===== src/rtl/bin2bcd_seq.sv =====
// bin2bcd_seq: iterative shift-and-add-3 binary-to-BCD converter, one input bit per clkin cycle.
// The bcd output only changes on completion, so downstream display logic never sees partial digits.
`timescale 1ns/1ps
module bin2bcd_seq #(
  parameter int BIN_W      = 16,
  parameter int DIGITS     = 5,
  parameter int AUTO_START = 0
) (
  input  logic                  clkin,
  input  logic                  clrn,
  input  logic [BIN_W-1:0]      bin,
  input  logic                  start,
  output logic [4*DIGITS-1:0]   bcd,
  output logic                  busy,
  output logic                  done
);
  localparam int BW = 4*DIGITS;
  localparam int CW = $clog2(BIN_W+1);
  typedef enum logic [1:0] {IDLE = 2'd0, CONV = 2'd1} state_t;
  state_t           state_q, state_d;
  logic [CW-1:0]    cnt_q, cnt_d;
  logic [BIN_W-1:0] sr_q, sr_d, last_q, last_d;
  logic [BW-1:0]    scr_q, scr_d, bcd_q, bcd_d, adj, shf;
  logic             busy_q, busy_d, done_q, done_d, trig, unused_msb;
  for (genvar k = 0; k < DIGITS; k++) begin : g_adj
    assign adj[4*k+:4] = (scr_q[4*k+:4] >= 4'd5) ? scr_q[4*k+:4] + 4'd3 : scr_q[4*k+:4];
  end
  // The top scratch bit is always shifted out; it stays zero while 10^DIGITS > 2^BIN_W-1.
  assign shf        = {adj[BW-2:0], sr_q[BIN_W-1]};
  assign unused_msb = adj[BW-1];
  assign trig       = start || ((AUTO_START != 0) && (bin != last_q));
  always_comb begin
    state_d = state_q;
    cnt_d   = cnt_q;
    sr_d    = sr_q;
    last_d  = last_q;
    scr_d   = scr_q;
    bcd_d   = bcd_q;
    busy_d  = busy_q;
    done_d  = 1'b0;
    case (state_q)
      IDLE: if (trig) begin
        state_d = CONV;
        sr_d    = bin;
        last_d  = bin;
        scr_d   = '0;
        cnt_d   = '0;
        busy_d  = 1'b1;
      end
      CONV: begin
        scr_d = shf;
        sr_d  = {sr_q[BIN_W-2:0], 1'b0};
        cnt_d = cnt_q + 1'b1;
        if (cnt_q == CW'(BIN_W-1)) begin
          bcd_d   = shf;
          done_d  = 1'b1;
          busy_d  = 1'b0;
          state_d = IDLE;
        end
      end
      default: begin
        state_d = IDLE;
        busy_d  = 1'b0;
      end
    endcase
  end
  always_ff @(posedge clkin or negedge clrn) begin
    if (!clrn) begin
      state_q <= IDLE;
      cnt_q   <= '0;
      sr_q    <= '0;
      last_q  <= '0;
      scr_q   <= '0;
      bcd_q   <= '0;
      busy_q  <= 1'b0;
      done_q  <= 1'b0;
    end else begin
      state_q <= state_d;
      cnt_q   <= cnt_d;
      sr_q    <= sr_d;
      last_q  <= last_d;
      scr_q   <= scr_d;
      bcd_q   <= bcd_d;
      busy_q  <= busy_d;
      done_q  <= done_d;
    end
  end
  assign bcd  = bcd_q;
  assign busy = busy_q;
  assign done = done_q;
endmodule


===== config.mk =====
export PLATFORM = asap7
export DESIGN_NAME = bin2bcd_seq
export DESIGN_NICKNAME = d
export VERILOG_FILES = /design/src/rtl/bin2bcd_seq.sv
export SDC_FILE = /design/constraint.sdc
export NUM_CORES = 1
export LEC_CHECK = 0
export BUFFER_PORTS_ARGS = -buffer_cell BUFx4_ASAP7_75t_R
export CAP_MARGIN = 15
export CELL_PAD_IN_SITES_DETAIL_PLACEMENT = 0
export CELL_PAD_IN_SITES_GLOBAL_PLACEMENT = 1
export CORE_MARGIN = 2
export CORE_UTILIZATION = 35
export CORNER = BC
export DETAILED_ROUTE_END_ITERATION = 6
export PLACE_DENSITY = 0.74
export SLEW_MARGIN = 20
export SYNTH_ARGS = -nofsm -noshare
export SYNTH_HDL_FRONTEND = slang
export SYNTH_SLANG_ARGS = --single-unit

===== constraint.sdc =====
# times in ps, capacitances in fF
create_clock -name clkin -period 310 [get_ports clkin]
set_input_delay 0 -clock clkin [delete_from_list [all_inputs] [get_ports clkin]]
set_output_delay 0 -clock clkin [all_outputs]
set_load 10 [all_outputs]

===== asap7_excerpts/config.mk =====
# From asap7/config.mk (excerpt)
# The design's config.mk overrides what is set with ?=.
export DONT_USE_CELLS          = *x1p*_ASAP7* *xp*_ASAP7*
export DONT_USE_CELLS          += SDF* ICG*
export IO_PLACER_H             ?= M4
export IO_PLACER_V             ?= M5
export PLACE_DENSITY ?= 0.60
export MIN_ROUTING_LAYER       ?= M2
export MIN_CLK_ROUTING_LAYER   ?= M4
export MAX_ROUTING_LAYER       ?= M7

===== asap7_excerpts/tech.lef =====
# From asap7/lef/asap7_tech_1x_201209.lef (excerpt)
LAYER M2
  TYPE ROUTING ;
  DIRECTION HORIZONTAL ;
  WIDTH 0.018 ;
  PITCH 0.045 0.036 ;
END M2
LAYER M3
  TYPE ROUTING ;
  DIRECTION VERTICAL ;
  PITCH 0.036 ;
  WIDTH 0.018 ;
END M3
LAYER M4
  TYPE ROUTING ;
  DIRECTION HORIZONTAL ;
  PITCH 0.048 ;
  WIDTH 0.024 ;
END M4
LAYER M5
  TYPE ROUTING ;
  DIRECTION VERTICAL ;
  PITCH 0.048 ;
  WIDTH 0.024 ;
END M5
LAYER M6
  TYPE ROUTING ;
  DIRECTION HORIZONTAL ;
  PITCH 0.064 ;
  WIDTH 0.032 ;
END M6
LAYER M7
  TYPE ROUTING ;
  DIRECTION VERTICAL ;
  PITCH 0.064 ;
  WIDTH 0.032 ;
  TYPE ROUTING ;
  DIRECTION VERTICAL ;
END M7
# From asap7/lef/asap7sc7p5t_28_R_1x_220121a.lef (excerpt)
SITE asap7sc7p5t
  CLASS CORE ;
  SIZE 0.054 BY 0.270 ;
END asap7sc7p5t

===== asap7_excerpts/setRC.tcl =====
# From asap7/setRC.tcl (excerpt)
# kohm/um and fF/um, for estimates until the routed wires are extracted.
set_layer_rc -layer M2 -resistance 4.62311E-02 -capacitance 1.84542E-01
set_layer_rc -layer M3 -resistance 3.63251E-02 -capacitance 1.53955E-01
set_layer_rc -layer M4 -resistance 2.03083E-02 -capacitance 1.89434E-01
set_layer_rc -layer M5 -resistance 1.93005E-02 -capacitance 1.71593E-01
set_layer_rc -layer M6 -resistance 1.18619E-02 -capacitance 1.76146E-01
set_layer_rc -layer M7 -resistance 1.25311E-02 -capacitance 1.47030E-01
set_wire_rc -signal -resistance 3.23151E-02 -capacitance 1.73323E-01
set_wire_rc -clock -resistance 5.13971E-02 -capacitance 1.44549E-01

===== asap7_excerpts/cells.lib =====
/* Excerpt of the cell library that the flow read, with its values unchanged. It holds, for a
   selection of cell families, the type with the most instances after synthesis (run 1). Some cells
   of the worst setup path after synthesis (run 1) are included. Some of that path's arcs have their
   delay table, with only the index points near the path's slews and loads. Further tables are
   examples, with their first few index points only. Units and nominal conditions, the same in each
   file, are given once. Everything else is left out. */
/* asap7/lib/NLDM/asap7sc7p5t_AO_RVT_FF_nldm_211120.lib.gz */
library (asap7sc7p5t_AO_RVT_FF_nldm_211120) {
  delay_model : table_lookup;
  capacitive_load_unit (1,ff);
  leakage_power_unit : "1pW";
  time_unit : "1ps";
  voltage_unit : "1V";
  input_threshold_pct_fall : 50;
  input_threshold_pct_rise : 50;
  nom_temperature : 0;
  nom_voltage : 0.77;
  output_threshold_pct_fall : 50;
  output_threshold_pct_rise : 50;
  slew_lower_threshold_pct_fall : 10;
  slew_lower_threshold_pct_rise : 10;
  slew_upper_threshold_pct_fall : 90;
  slew_upper_threshold_pct_rise : 90;
  operating_conditions (PVT_0P77V_0C) {
    process : 1;
    temperature : 0;
    voltage : 0.77;
  }
  lu_table_template (delay_template_7x7_x1) {
    variable_1 : input_net_transition;
    variable_2 : total_output_net_capacitance;
  }
  cell (AOI21x1_ASAP7_75t_R) {
    area : 0.11664;
    pin (Y) {
      direction : output;
      function : "(!A1 * !B) + (!A2 * !B)";
      timing () {
        related_pin : "A2";
        timing_sense : negative_unate;
        timing_type : combinational;
        cell_rise (delay_template_7x7_x1) {
          index_1 ("40, 80");
          index_2 ("0.36, 0.72");
          values ( \
            "11.7534, 13.1869", \
            "15.2158, 17.0023" \
          );
        }
      }
    }
    pin (A1) {
      direction : input;
      capacitance : 1.23979;
    }
    pin (A2) {
      direction : input;
      capacitance : 1.08977;
    }
    pin (B) {
      direction : input;
      capacitance : 1.24162;
    }
  }
}
/* asap7/lib/NLDM/asap7sc7p5t_INVBUF_RVT_FF_nldm_220122.lib.gz */
library (asap7sc7p5t_INVBUF_RVT_FF_nldm_211120) {
  lu_table_template (delay_template_7x7_x1) {
    variable_1 : input_net_transition;
    variable_2 : total_output_net_capacitance;
  }
  cell (BUFx2_ASAP7_75t_R) {
    area : 0.0729;
    leakage_power () {
      value : 86.9786;
    }
    pin (Y) {
      direction : output;
      function : "A";
      timing () {
        related_pin : "A";
        timing_sense : positive_unate;
        timing_type : combinational;
        cell_fall (delay_template_7x7_x1) {
          index_1 ("20, 40");
          index_2 ("2.88, 5.76, 11.52, 23.04");
          values ( \
            "20.3794, 24.1683, 31.066, 44.5322", \
            "25.2633, 29.1814, 36.1697, 49.6531" \
          );
        }
      }
    }
    pin (A) {
      direction : input;
      capacitance : 0.577042;
    }
  }
  cell (INVx1_ASAP7_75t_R) {
    area : 0.04374;
    leakage_power () {
      value : 32.6162;
    }
    pin (Y) {
      direction : output;
      function : "!A";
      timing () {
        related_pin : "A";
        timing_sense : negative_unate;
        timing_type : combinational;
        cell_fall (delay_template_7x7_x1) {
          index_1 ("10, 20, 40");
          index_2 ("2.88, 5.76, 11.52");
          values ( \
            "11.3697, 17.9746, 31.2557", \
            "14.3589, 21.2492, 34.4354", \
            "18.6943, 27.2499, 40.9069" \
          );
        }
      }
    }
    pin (A) {
      direction : input;
      capacitance : 0.683716;
    }
  }
}
/* asap7/lib/NLDM/asap7sc7p5t_OA_RVT_FF_nldm_211120.lib.gz */
library (asap7sc7p5t_OA_RVT_FF_nldm_211120) {
  power_lut_template (power_template_7x7_x1) {
    variable_1 : input_transition_time;
    variable_2 : total_output_net_capacitance;
  }
  cell (OAI21x1_ASAP7_75t_R) {
    area : 0.11664;
    leakage_power () {
      value : 91.5746;
    }
    pin (Y) {
      direction : output;
      function : "(!A1 * !A2) + (!B)";
      internal_power () {
        related_pin : "B";
        when : "(!A1 * A2)";
        rise_power (power_template_7x7_x1) {
          index_1 ("5, 10, 20");
          index_2 ("0.72, 1.44, 2.88");
          values ( \
            "0.448331, 0.457, 0.469057", \
            "0.437945, 0.443176, 0.454229", \
            "0.438069, 0.442039, 0.446175" \
          );
        }
      }
    }
    pin (A1) {
      direction : input;
      capacitance : 1.23921;
    }
    pin (A2) {
      direction : input;
      capacitance : 1.07892;
    }
    pin (B) {
      direction : input;
      capacitance : 1.37889;
    }
  }
}
/* asap7/lib/NLDM/asap7sc7p5t_SEQ_RVT_FF_nldm_220123.lib */
library (asap7sc7p5t_SEQ_RVT_FF_nldm_220123) {
  lu_table_template (delay_template_7x7) {
    variable_1 : input_net_transition;
    variable_2 : total_output_net_capacitance;
  }
  power_lut_template (passive_power_template_7x1) {
    variable_1 : input_transition_time;
  }
  cell (DFFASRHQNx1_ASAP7_75t_R) {
    area : 0.37908;
    leakage_power () {
      value : 190.671;
    }
    pin (QN) {
      direction : output;
      function : "IQN";
      timing () {
        related_pin : "CLK";
        timing_sense : non_unate;
        timing_type : rising_edge;
        cell_rise (delay_template_7x7) {
          index_1 ("5, 10, 20");
          index_2 ("0.72, 1.44, 2.88");
          values ( \
            "36.9439, 40.4758, 46.3054", \
            "38.459, 42.001, 47.8334", \
            "41.1668, 44.7092, 50.5411" \
          );
        }
      }
    }
    pin (CLK) {
      direction : input;
      capacitance : 0.503152;
      internal_power () {
        when : "(!D * !RESETN * !SETN * !QN)";
        rise_power (passive_power_template_7x1) {
          index_1 ("5, 10");
          values ( \
            "0.3345, 0.32966" \
          );
        }
      }
    }
    pin (D) {
      direction : input;
      capacitance : 0.623429;
    }
    pin (RESETN) {
      direction : input;
      capacitance : 0.802909;
    }
    pin (SETN) {
      direction : input;
      capacitance : 1.16446;
    }
    ff (IQN,IQNN) {
      clear : "!SETN";
      clocked_on : "CLK";
      next_state : "!D";
      preset : "!RESETN";
    }
  }
}

==> Use of the excerpt's cells after synthesis (run 1) <==
{ "synth_cells_by_type": {"columns": ["cell", "n", "area_um2"], "rows": [
  ["DFFASRHQNx1", 63, 23.882],
  ["INVx1", 34, 1.487],
  ["OAI21x1", 32, 3.732],
  ["BUFx2", 27, 1.968],
  ["AOI21x1", 25, 2.916],
  ["other types (17)", 146, 17.583],
  ["all cells", 327, 51.569]
]} }

==> Slew, load and delay along the worst setup path after synthesis (run 1) <==
No wires, ideal clock.
{ "synth_path_start": {"kind": "flip-flop to flip-flop", "launch_clock_arrival_ps": 0.0} }
{ "synth_path_arcs": {"columns": ["cell", "pins", "edge_in_out", "input_slew_ps", "fanout", "load_fF", "cell_delay_ps", "out_arrival_ps"], "rows": [
  ["DFFASRHQNx1", "CLK -> QN", "rise -> rise", 0.0, 1, 0.69, 35.3, 35.3],
  ["BUFx3", "A -> Y", "rise -> rise", 13.3, 10, 5.63, 18.4, 53.7],
  ["INVx1", "A -> Y", "rise -> fall", 14.5, 8, 4.89, 17.4, 71.1],
  ["BUFx2", "A -> Y", "fall -> fall", 26.2, 10, 11.15, 32.2, 103.3],
  ["BUFx2", "A -> Y", "fall -> fall", 30.5, 10, 19.81, 43.4, 146.8],
  ["AOI21x1", "A2 -> Y", "fall -> rise", 51.7, 1, 0.62, 13.9, 160.7]
]} }
{ "synth_path_end": {"arrival_time_ps": 160.7, "required_ps": 294.5, "slack_ps": 133.9} }

==> impl_metrics.json, run 1 <==
{
  "r2r_cells": 5,
  "fin_crit_sh_pct": 67.6,
  "internal_power_mw": 1.20,
  "worstPathMaxFanout": 45,
  "setup_tns_ps": 0,
  "ant_nets": 0,
  "die_h_um": 16.1,
  "clk_path_buf_depth": 2,
  "cts-hold-fix-buffers": 36,
  "yosys_register_bits": 63,
  "drt-total-wl_um": 942,
  "min_path_cells": 6,
  "synthTopCellsByCount": "63 x DFFASRHQNx1, 34 x INVx1, 32 x OAI21x1",
  "grt_pass1_vias": 3123,
  "reg2reg_from": "busy",
  "max-vdd-ir-drop_uv": 5730,
  "grt_max_degree": 64,
  "r2r_end": "cnt_q[1]",
  "vias": 3417,
  "critPathCaptureType": "output port",
  "hold_violations": 0,
  "yosys.cell_count.top_type": "DFFASRHQNx1",
  "crit_chain": "BUFx6f, INVx1, BUFx3, BUFx4",
  "final-setup-viol-count": 0,
  "rsz0062_at_grt": "no",
  "finClkSkew_ps": 2.96,
  "crit_path_start_kind": "flop",
  "fmax_mhz": 4770,
  "relSlewSlack_pct": 31.5,
  "arrival_ps": 210,
  "hold_start": "bin[2]",
  "netlist_area_um2": 51.6,
  "start_util_pct": 36.0,
  "total_power_mw": 2.09,
  "ios": 41,
  "post-dp-hpwl_um": 629,
  "holdPathEnd": "sr_q[2]",
  "postSynthAreaPerCell_um2": 0.158,
  "swShare_pct": 42.6,
  "num-nets-final": 470,
  "fillCellCount": 709,
  "avgRoutedWirePerCell_um": 1.73,
  "synthToLayoutAreaGrowth_pct": 23.6,
  "worst_pin_slew_ps": 219,
  "grt_pass1_wl_mm": 1.57,
  "slowest_delay_ps": 46,
  "overflow": 0,
  "crit_required_ps": 310,
  "die_width_um": 16.1,
  "worst_slack_ps": 100,
  "cts_tree": "built",
  "cap_violations": 0,
  "r2r_setup_slack_ps": 119,
  "cp_slowest_cell": "DFFASRHQNx1",
  "min_path_type": "primary input to flop",
  "pwr-share-clk_pct": 12.9,
  "clk_pin_slew_ps": 16,
  "cts_setup_buffers": 0,
  "seqPwrFrac_pct": 34.2,
  "p_sw_uw": 890,
  "clkLatencyLatePin_ps": 47,
  "pre_cts_ws_ps": 121,
  "post_cts_resized": 0,
  "yosysWarnings": 1,
  "port_buffers": 40,
  "synthDistinctLibCells": 22,
  "htreeDepth": 3,
  "firstDrtPassIters": 2,
  "crit_type": "flop to output port",
  "yosysSeqAreaShare_pct": 46.3,
  "slew_viol_final": 0,
  "synth_ff_type": "DFFASRHQNx1",
  "cts.sinks": 63,
  "die_area_um2": 260,
  "leakage_nw": 28.6,
  "cts_root_buf": "BUFx4",
  "ys_top_cells_by_area": "DFFASRHQNx1 46%, OA31x2 11%, OAI21x1 7.2%",
  "synthArstFlopShare_pct": 100,
  "yosys.area.top_type": "DFFASRHQNx1",
  "vias_per_cell": 6.28,
  "status": "completed",
  "track_usage_pct": 4.57,
  "p_per_area_nw_per_um2": 32800,
  "drt_iter0_markers": 94,
  "numCtsBuffers": 9,
  "drc": 0,
  "netlist_instances": 327,
  "floorplan.rows": 44,
  "layout-drive-gt1-share_pct": 36.6,
  "synth_top_area_share_pct": 46.3,
  "coreArea_um2": 143,
  "gp_congestion": 0.516,
  "fin_crit_ps": 210,
  "p_comb_share_pct": 52.9,
  "insertedDiodeCount": 0,
  "fin_util_pct": 44.6
}
logic make-up after synthesis:
family                 count (synthesis)  synth area share (%)
AO/OA/AOI/OAI                        132                  34.2
XOR/XNOR                               4                  1.24
AND/OR/NAND/NOR                       62                  10.6
flip-flops                            63                  46.3
other                                  1                0.0848
buffers and inverters                 65                  7.58
per-layer routing:
layer  global-route usage (%)  share of wire, %  wire length (µm)  up-vias
M3                       8.80                48               455      162
M5                       1.11               2.3                22        0
M1                          -                 -                 -     1297
M2                       10.0                41               383     1927
M4                       2.33               8.6                81       31
M7                          0                 0                 0        -
M6                          0                 0                 0        0
layout make-up:
cell class / instances / area, µm² / share of cell area, %
flip-flops and latches: 63 / 23.9 / 37.5
multi-input cells: 198 / 23.7 / 37.2
repair buffers: 81 / 7.20 / 11.3
tie cells: 63 / 2.76 / 4.32
well taps: 88 / 2.57 / 4.02
clock buffers: 15 / 1.98 / 3.11
inverters: 35 / 1.56 / 2.45
clock inverters: 1 / 0.0729 / 0.114
placed cells by master (no fill, tap or decap):
master / Yosys / final
BUFx2: 27 / 37
AO31x2: 1 / 1
DFFASRHQNx1: 63 / 63
OA21x2: 15 / 15
OR2x2: 2 / 2
BUFx4: 0 / 49
OR3x1: 7 / 7
AOI21x1: 25 / 25
BUFx3: 1 / 4
NOR2x1: 18 / 18
BUFx8: 0 / 3
AND2x2: 2 / 2
OR5x1: 1 / 1
INVx3: 1 / 2
OAI21x1: 32 / 32
XNOR2x2: 4 / 4
INVx1: 34 / 34
TIEHIx1: 1 / 63
OA211x2: 18 / 18
AO21x1: 14 / 14
BUFx6f: 2 / 1
AND3x1: 6 / 6
NAND2x1: 26 / 26
OA31x2: 27 / 27
BUFx12: 0 / 2
worst max-delay path: cells and delay by family, from the launching register on:
family / cells / cell delay [ps]
flip-flops: 1 / 46
buffers and inverters: 4 / 105
sequential cells by signal (all words and copies together), names as in the netlist:
register  count
done          1
sr_q         16
cnt_q         5
bcd          20
busy          1
scr_q        20
power groups by stage:
stage | combinational, mW | sequential [mW] | clock, mW
final | 1.11 | 0.714 | 0.270
after global routing | 1.15 | 0.728 | 0.285
after CTS | 1.11 | 0.716 | 0.276
after detailed placement | 1.10 | 0.723 | 0
after global placement | 1.10 | 0.720 | 0
after floorplan | 1.01 | 0.655 | 0
per-stage QoR:
step,area (µm²),std cells,hold slack [ps]
2_1_floorplan,54.3,389,-16.9
3_3_place_gp,59.1,492,25.2
3_5_place_dp,59.1,492,26.4
4_1_cts,63.8,544,6.60
5_1_grt,63.8,544,6.60
6_report,63.8,544,8.31
how the worst max path moves through the flow:
stage	start	end	slack [ps]
after detailed placement	cnt_q[1]	cnt_q[4]	121
after floorplan	busy	sr_q[10]	134
final	busy	busy	100
after global routing	busy	busy	91
after CTS	busy	busy	99
after global placement	busy	cnt_q[1]	121
Power figures use the tool's default switching activity.
==> inputs of run 2 (changes only) <==
==> constraint.sdc (replaced) <==
# times in ps, capacitances in fF
create_clock -name clkin -period 200 [get_ports clkin]
set_input_delay 0 -clock clkin [delete_from_list [all_inputs] [get_ports clkin]]
set_output_delay 0 -clock clkin [all_outputs]
set_load 10 [all_outputs]
==> impl_metrics.json, run 2 (synthesis gave the netlist of run 1 again) <==
{
  "cts_root_buf": "BUFx4",
  "ant_nets": 0,
  "cp-startpoint": "busy",
  "critical_path.endpoint": "busy",
  "crit_path_start_kind": "flop",
  "slew_viol_final": 0,
  "gp_congestion": 0.514,
  "leakage_nw": 29.1,
  "rsz0062_at_grt": "no",
  "fmax_mhz": 5230,
  "fillCellCount": 740,
  "insertedDiodeCount": 0,
  "status": "completed",
  "avgRoutedWirePerCell_um": 1.76,
  "post-dp-hpwl_um": 647,
  "grt_pass1_wl_mm": 1.61,
  "start_util_pct": 36.0,
  "num-nets-final": 476,
  "final-setup-viol-count": 0,
  "hold_slack_ps": 8.35,
  "setup_tns_ps": 0,
  "regArea_um2": 23.9,
  "finClkSkew_ps": 3.38,
  "overflow": 0,
  "layout-drive-gt1-share_pct": 37.4,
  "clk_pin_slew_ps": 17,
  "drt_iter0_markers": 60,
  "fin_crit_sh_pct": 95.7,
  "cts_tree": "built",
  "relSlewSlack_pct": 30.6,
  "min_path_type": "primary input to flop",
  "crit_required_ps": 200,
  "die_width_um": 16.1,
  "reg2reg_from": "busy",
  "multiInputGateArea_um2": 23.7,
  "die_area_um2": 260,
  "p_per_area_nw_per_um2": 50500,
  "ios": 41,
  "cap_violations": 0,
  "htreeDepth": 3,
  "drt-total-wl_um": 967,
  "numCtsBuffers": 9,
  "clk_path_buf_depth": 2,
  "floorplan.rows": 44,
  "drc": 0,
  "port_buffers": 40,
  "final_cell_mix": "63 x DFFASRHQNx1, 63 x TIEHIx1, 49 x BUFx4",
  "r2r_cells": 5,
  "coreArea_um2": 143,
  "firstDrtPassIters": 3,
  "grt_max_degree": 64,
  "clkLatencyLatePin_ps": 47,
  "critPathCaptureType": "output port",
  "r2r_setup_slack_ps": 19,
  "grt_pass1_vias": 3278,
  "vias_per_cell": 6.22,
  "r2r_end": "bcd[13]",
  "worstPathMaxFanout": 25,
  "max-vdd-ir-drop_uv": 7720,
  "synthToLayoutAreaGrowth_pct": 24.5,
  "fin_crit_ps": 191,
  "crit_type": "flop to output port",
  "arrival_ps": 191,
  "vias": 3422,
  "die_h_um": 16.1,
  "track_usage_pct": 4.70,
  "cts.sinks": 63,
  "hold_violations": 0,
  "worst_pin_slew_ps": 222
}
-- run 2: changes by cell type in the layout (fill, tap and decap cells not counted) --
cell,change
BUFx10,+1
BUFx12,-1
BUFx2,-2
BUFx3,+5
BUFx4f,+1
BUFx8,-1
INVx3,+2
INVx5,+1
-- run 2: layout make-up --
type / count / share of cell area, %
flip-flops and latches: 63 / 37.2
clock inverters: 4 / 0.500
inverters: 35 / 2.43
tie cells: 63 / 4.29
well taps: 88 / 4.00
multi-input cells: 198 / 37.0
repair buffers: 87 / 12.3
clock buffers: 12 / 2.34
-- run 2: power breakdown --
| group | switching (mW) | total (mW) | internal, mW |
|---|---|---|---|
| clock | 0.185 | 0.382 | 0.197 |
| combinational | 0.952 | 1.76 | 0.811 |
| sequential | 0.269 | 1.10 | 0.827 |
-- run 2: worst min-delay path by stage --
stage / startpoint / endpoint / depth (start not counted)
after detailed placement: clrn / bcd[15] / 1
after floorplan: clrn / bcd[0] / 0
final: bin[15] / sr_q[15] / 6
after global routing: bin[2] / sr_q[2] / 6
after global placement: clrn / bcd[15] / 1
after CTS: bin[15] / sr_q[15] / 6
-- run 2: through the flow --
stage / cells / setup WS, ps / area [µm²] / power (mW) / utilization (%)
2_1_floorplan: 389 / 23.9 / 54.3 / 2.59 / -
3_3_place_gp: 497 / 18.1 / 59.6 / 2.83 / 41.6
3_5_place_dp: 497 / 16.6 / 59.6 / 2.85 / 41.6
4_1_cts: 549 / 6.39 / 64.1 / 3.26 / 44.8
5_1_grt: 550 / 3.44 / 64.2 / 3.35 / 44.9
6_report: 550 / 8.62 / 64.2 / 3.24 / 44.9
-- run 2: critical path: stages, from the launching register on --
cell         delay (ps)
DFFASRHQNx1          47
BUFx10               25
INVx1                13
BUFx6f               22
BUFx4f               26
-- run 2: layer usage --
| layer | part of all wire, % | vias up | track usage [%] | wire length, µm |
|---|---|---|---|---|
| M3 | 49 | 126 | 9.36 | 476 |
| M4 | 6.9 | 28 | 1.65 | 67 |
| M7 | 0 | - | 0 | 0 |
| M2 | 41 | 1959 | 10.3 | 397 |
| M6 | 0 | 0 | 0 | 0 |
| M5 | 2.6 | 0 | 1.56 | 25 |
| M1 | - | 1309 | - | - |
-- run 2: what timing repair did --
item                                    in CTS  in global routing
gates resized for setup                      3                  0
endpoints found under the setup margin       1                  1
endpoints found under the hold margin       79                  0
hold buffers                                35                  0
setup buffers                                0                  1
cloned                                       1                  0
==> inputs of run 3 (changes only) <==
--- a/config.mk
+++ b/config.mk
@@ -6,15 +6,14 @@
 export NUM_CORES = 1
 export LEC_CHECK = 0
 export BUFFER_PORTS_ARGS = -buffer_cell BUFx4_ASAP7_75t_R
-export CAP_MARGIN = 15
 export CELL_PAD_IN_SITES_DETAIL_PLACEMENT = 0
 export CELL_PAD_IN_SITES_GLOBAL_PLACEMENT = 1
 export CORE_MARGIN = 2
 export CORE_UTILIZATION = 35
 export CORNER = BC
+export CTS_BUF_LIST = BUFx8_ASAP7_75t_R
 export DETAILED_ROUTE_END_ITERATION = 6
 export PLACE_DENSITY = 0.74
-export SLEW_MARGIN = 20
 export SYNTH_ARGS = -nofsm -noshare
 export SYNTH_HDL_FRONTEND = slang
 export SYNTH_SLANG_ARGS = --single-unit
==> impl_metrics.json, run 3 (synthesis gave the netlist of run 1 again) <==
{
  "setup_tns_ps": 0,
  "regArea_um2": 23.9,
  "status": "completed",
  "leakage_nw": 28.9,
  "min_path_type": "primary input to flop",
  "p_per_area_nw_per_um2": 51900,
  "pre_cts_ws_ps": 16.6,
  "final_cell_mix": "63 x DFFASRHQNx1, 63 x TIEHIx1, 40 x BUFx4",
  "numCtsBuffers": 9,
  "ios": 41,
  "max-vdd-ir-drop_uv": 7340,
  "relSlewSlack_pct": 34.9,
  "cts_tree": "built",
  "crit_path_start_kind": "flop",
  "clk_pin_slew_ps": 11,
  "critical_path_buf_inv_count": 4,
  "cts_setup_buffers": 0,
  "fin_util_pct": 44.5,
  "slew_viol_final": 0,
  "critical_path.top_delay_family": "buffers and inverters",
  "drt-total-wl_um": 984,
  "num-nets-final": 462,
  "post-dp-hpwl_um": 647,
  "finalNonFillerCells": 536,
  "final_cell_area_um2": 63.7,
  "crit_chain": "BUFx10, INVx1, BUFx6f, BUFx4f",
  "drt_iter0_markers": 70,
  "crit_required_ps": 200,
  "finClkSkew_ps": 2.09,
  "cts.sinks": 63,
  "start_util_pct": 36.0,
  "multiInputGateArea_um2": 23.7,
  "rsz0062_at_grt": "no",
  "clk_path_buf_depth": 2,
  "cts_root_buf": "BUFx8",
  "vias": 3364,
  "track_usage_pct": 4.78,
  "hold_violations": 0,
  "total_power_mw": 3.31,
  "worst_slack_ps": 13.3,
  "worst_pin_slew_ps": 208,
  "die_h_um": 16.1,
  "arrival_ps": 187,
  "firstDrtPassIters": 3,
  "vias_per_cell": 6.28,
  "cp_slowest_cell": "DFFASRHQNx1",
  "fin_crit_sh_pct": 93.4,
  "worstPathMaxFanout": 25,
  "clkLatencyLatePin_ps": 40,
  "dp.cells": 497,
  "insertedDiodeCount": 0,
  "overflow": 0,
  "die_area_um2": 260,
  "grt_pass1_vias": 3233,
  "avgRoutedWirePerCell_um": 1.84,
  "hold_slack_ps": 3.59,
  "gp_congestion": 0.514,
  "cap_violations": 0,
  "fmax_mhz": 5360,
  "synthToLayoutAreaGrowth_pct": 23.4,
  "floorplan.rows": 44,
  "drc": 0,
  "grt_pass1_wl_mm": 1.62,
  "slowest_delay_ps": 48,
  "crit_type": "flop to output port",
  "die_width_um": 16.1,
  "grt_max_degree": 54,
  "port_buffers": 40,
  "place_area_um2": 59.6,
  "coreArea_um2": 143,
  "ant_nets": 0,
  "critPathCaptureType": "output port",
  "layout-drive-gt1-share_pct": 35.5,
  "fin_crit_ps": 187,
  "final-setup-viol-count": 0,
  "htreeDepth": 3,
  "fillCellCount": 737
}
==> run 3: cell types whose count changed in the layout (fill, tap and decap cells not counted), sizes merged <==
cell  before  now
BUF       99   84
INV       39   40
==> run 3: power breakdown <==
group          switching (mW)  internal (mW)  total, mW
registers               0.271          0.830       1.10
clock network           0.194          0.260      0.454
logic                   0.949          0.802       1.75
total                    1.41           1.89       3.31
==> run 3: worst min-delay path, stage by stage <==
cell	delay, ps
BUFx2	10
BUFx4	17
NAND2x1	6
OA211x2	17
AOI21x1	5
==> run 3: worst paths after layout <==
path                       startpoint       end  slack [ps]  cells after the start
min in group asynchronous        clrn  cnt_q[2]          14                      5
max                              busy      busy          13                      4
max in group asynchronous        clrn  scr_q[2]         109                      5
min                            bin[2]   sr_q[2]           4                      5
min reg2reg                  sr_q[13]  sr_q[14]          38                      1
max reg2reg                  cnt_q[2]   bcd[13]          26                      4
==> run 3: metal layers <==
metal	global-route usage, %	wire length [µm]	vias to the layer above
M6	0	0	0
M2	10.5	400	1919
M3	9.39	484	133
M4	1.59	69	31
M1	-	-	1281
M7	0	0	-
M5	1.84	30	0
==> run 3: what timing repair did <==
item,4_1_cts,5_1_grt
hold buffers,22,0
hold endpoints to repair,79,0
pin swaps,0,0
gates cloned,1,0
endpoints found under the setup margin,1,1
resized for setup,2,1
==> run 3: final cells by class <==
class,count,share of cell area (%)
Clock buffer,11,3.02
Clock inverter,5,0.596
Inverter,35,2.45
Multi-Input combinational cell,198,37.3
Sequential cell,63,37.5
Tap cell,88,4.03
Tie cell,63,4.33
Timing Repair Buffer,73,10.8
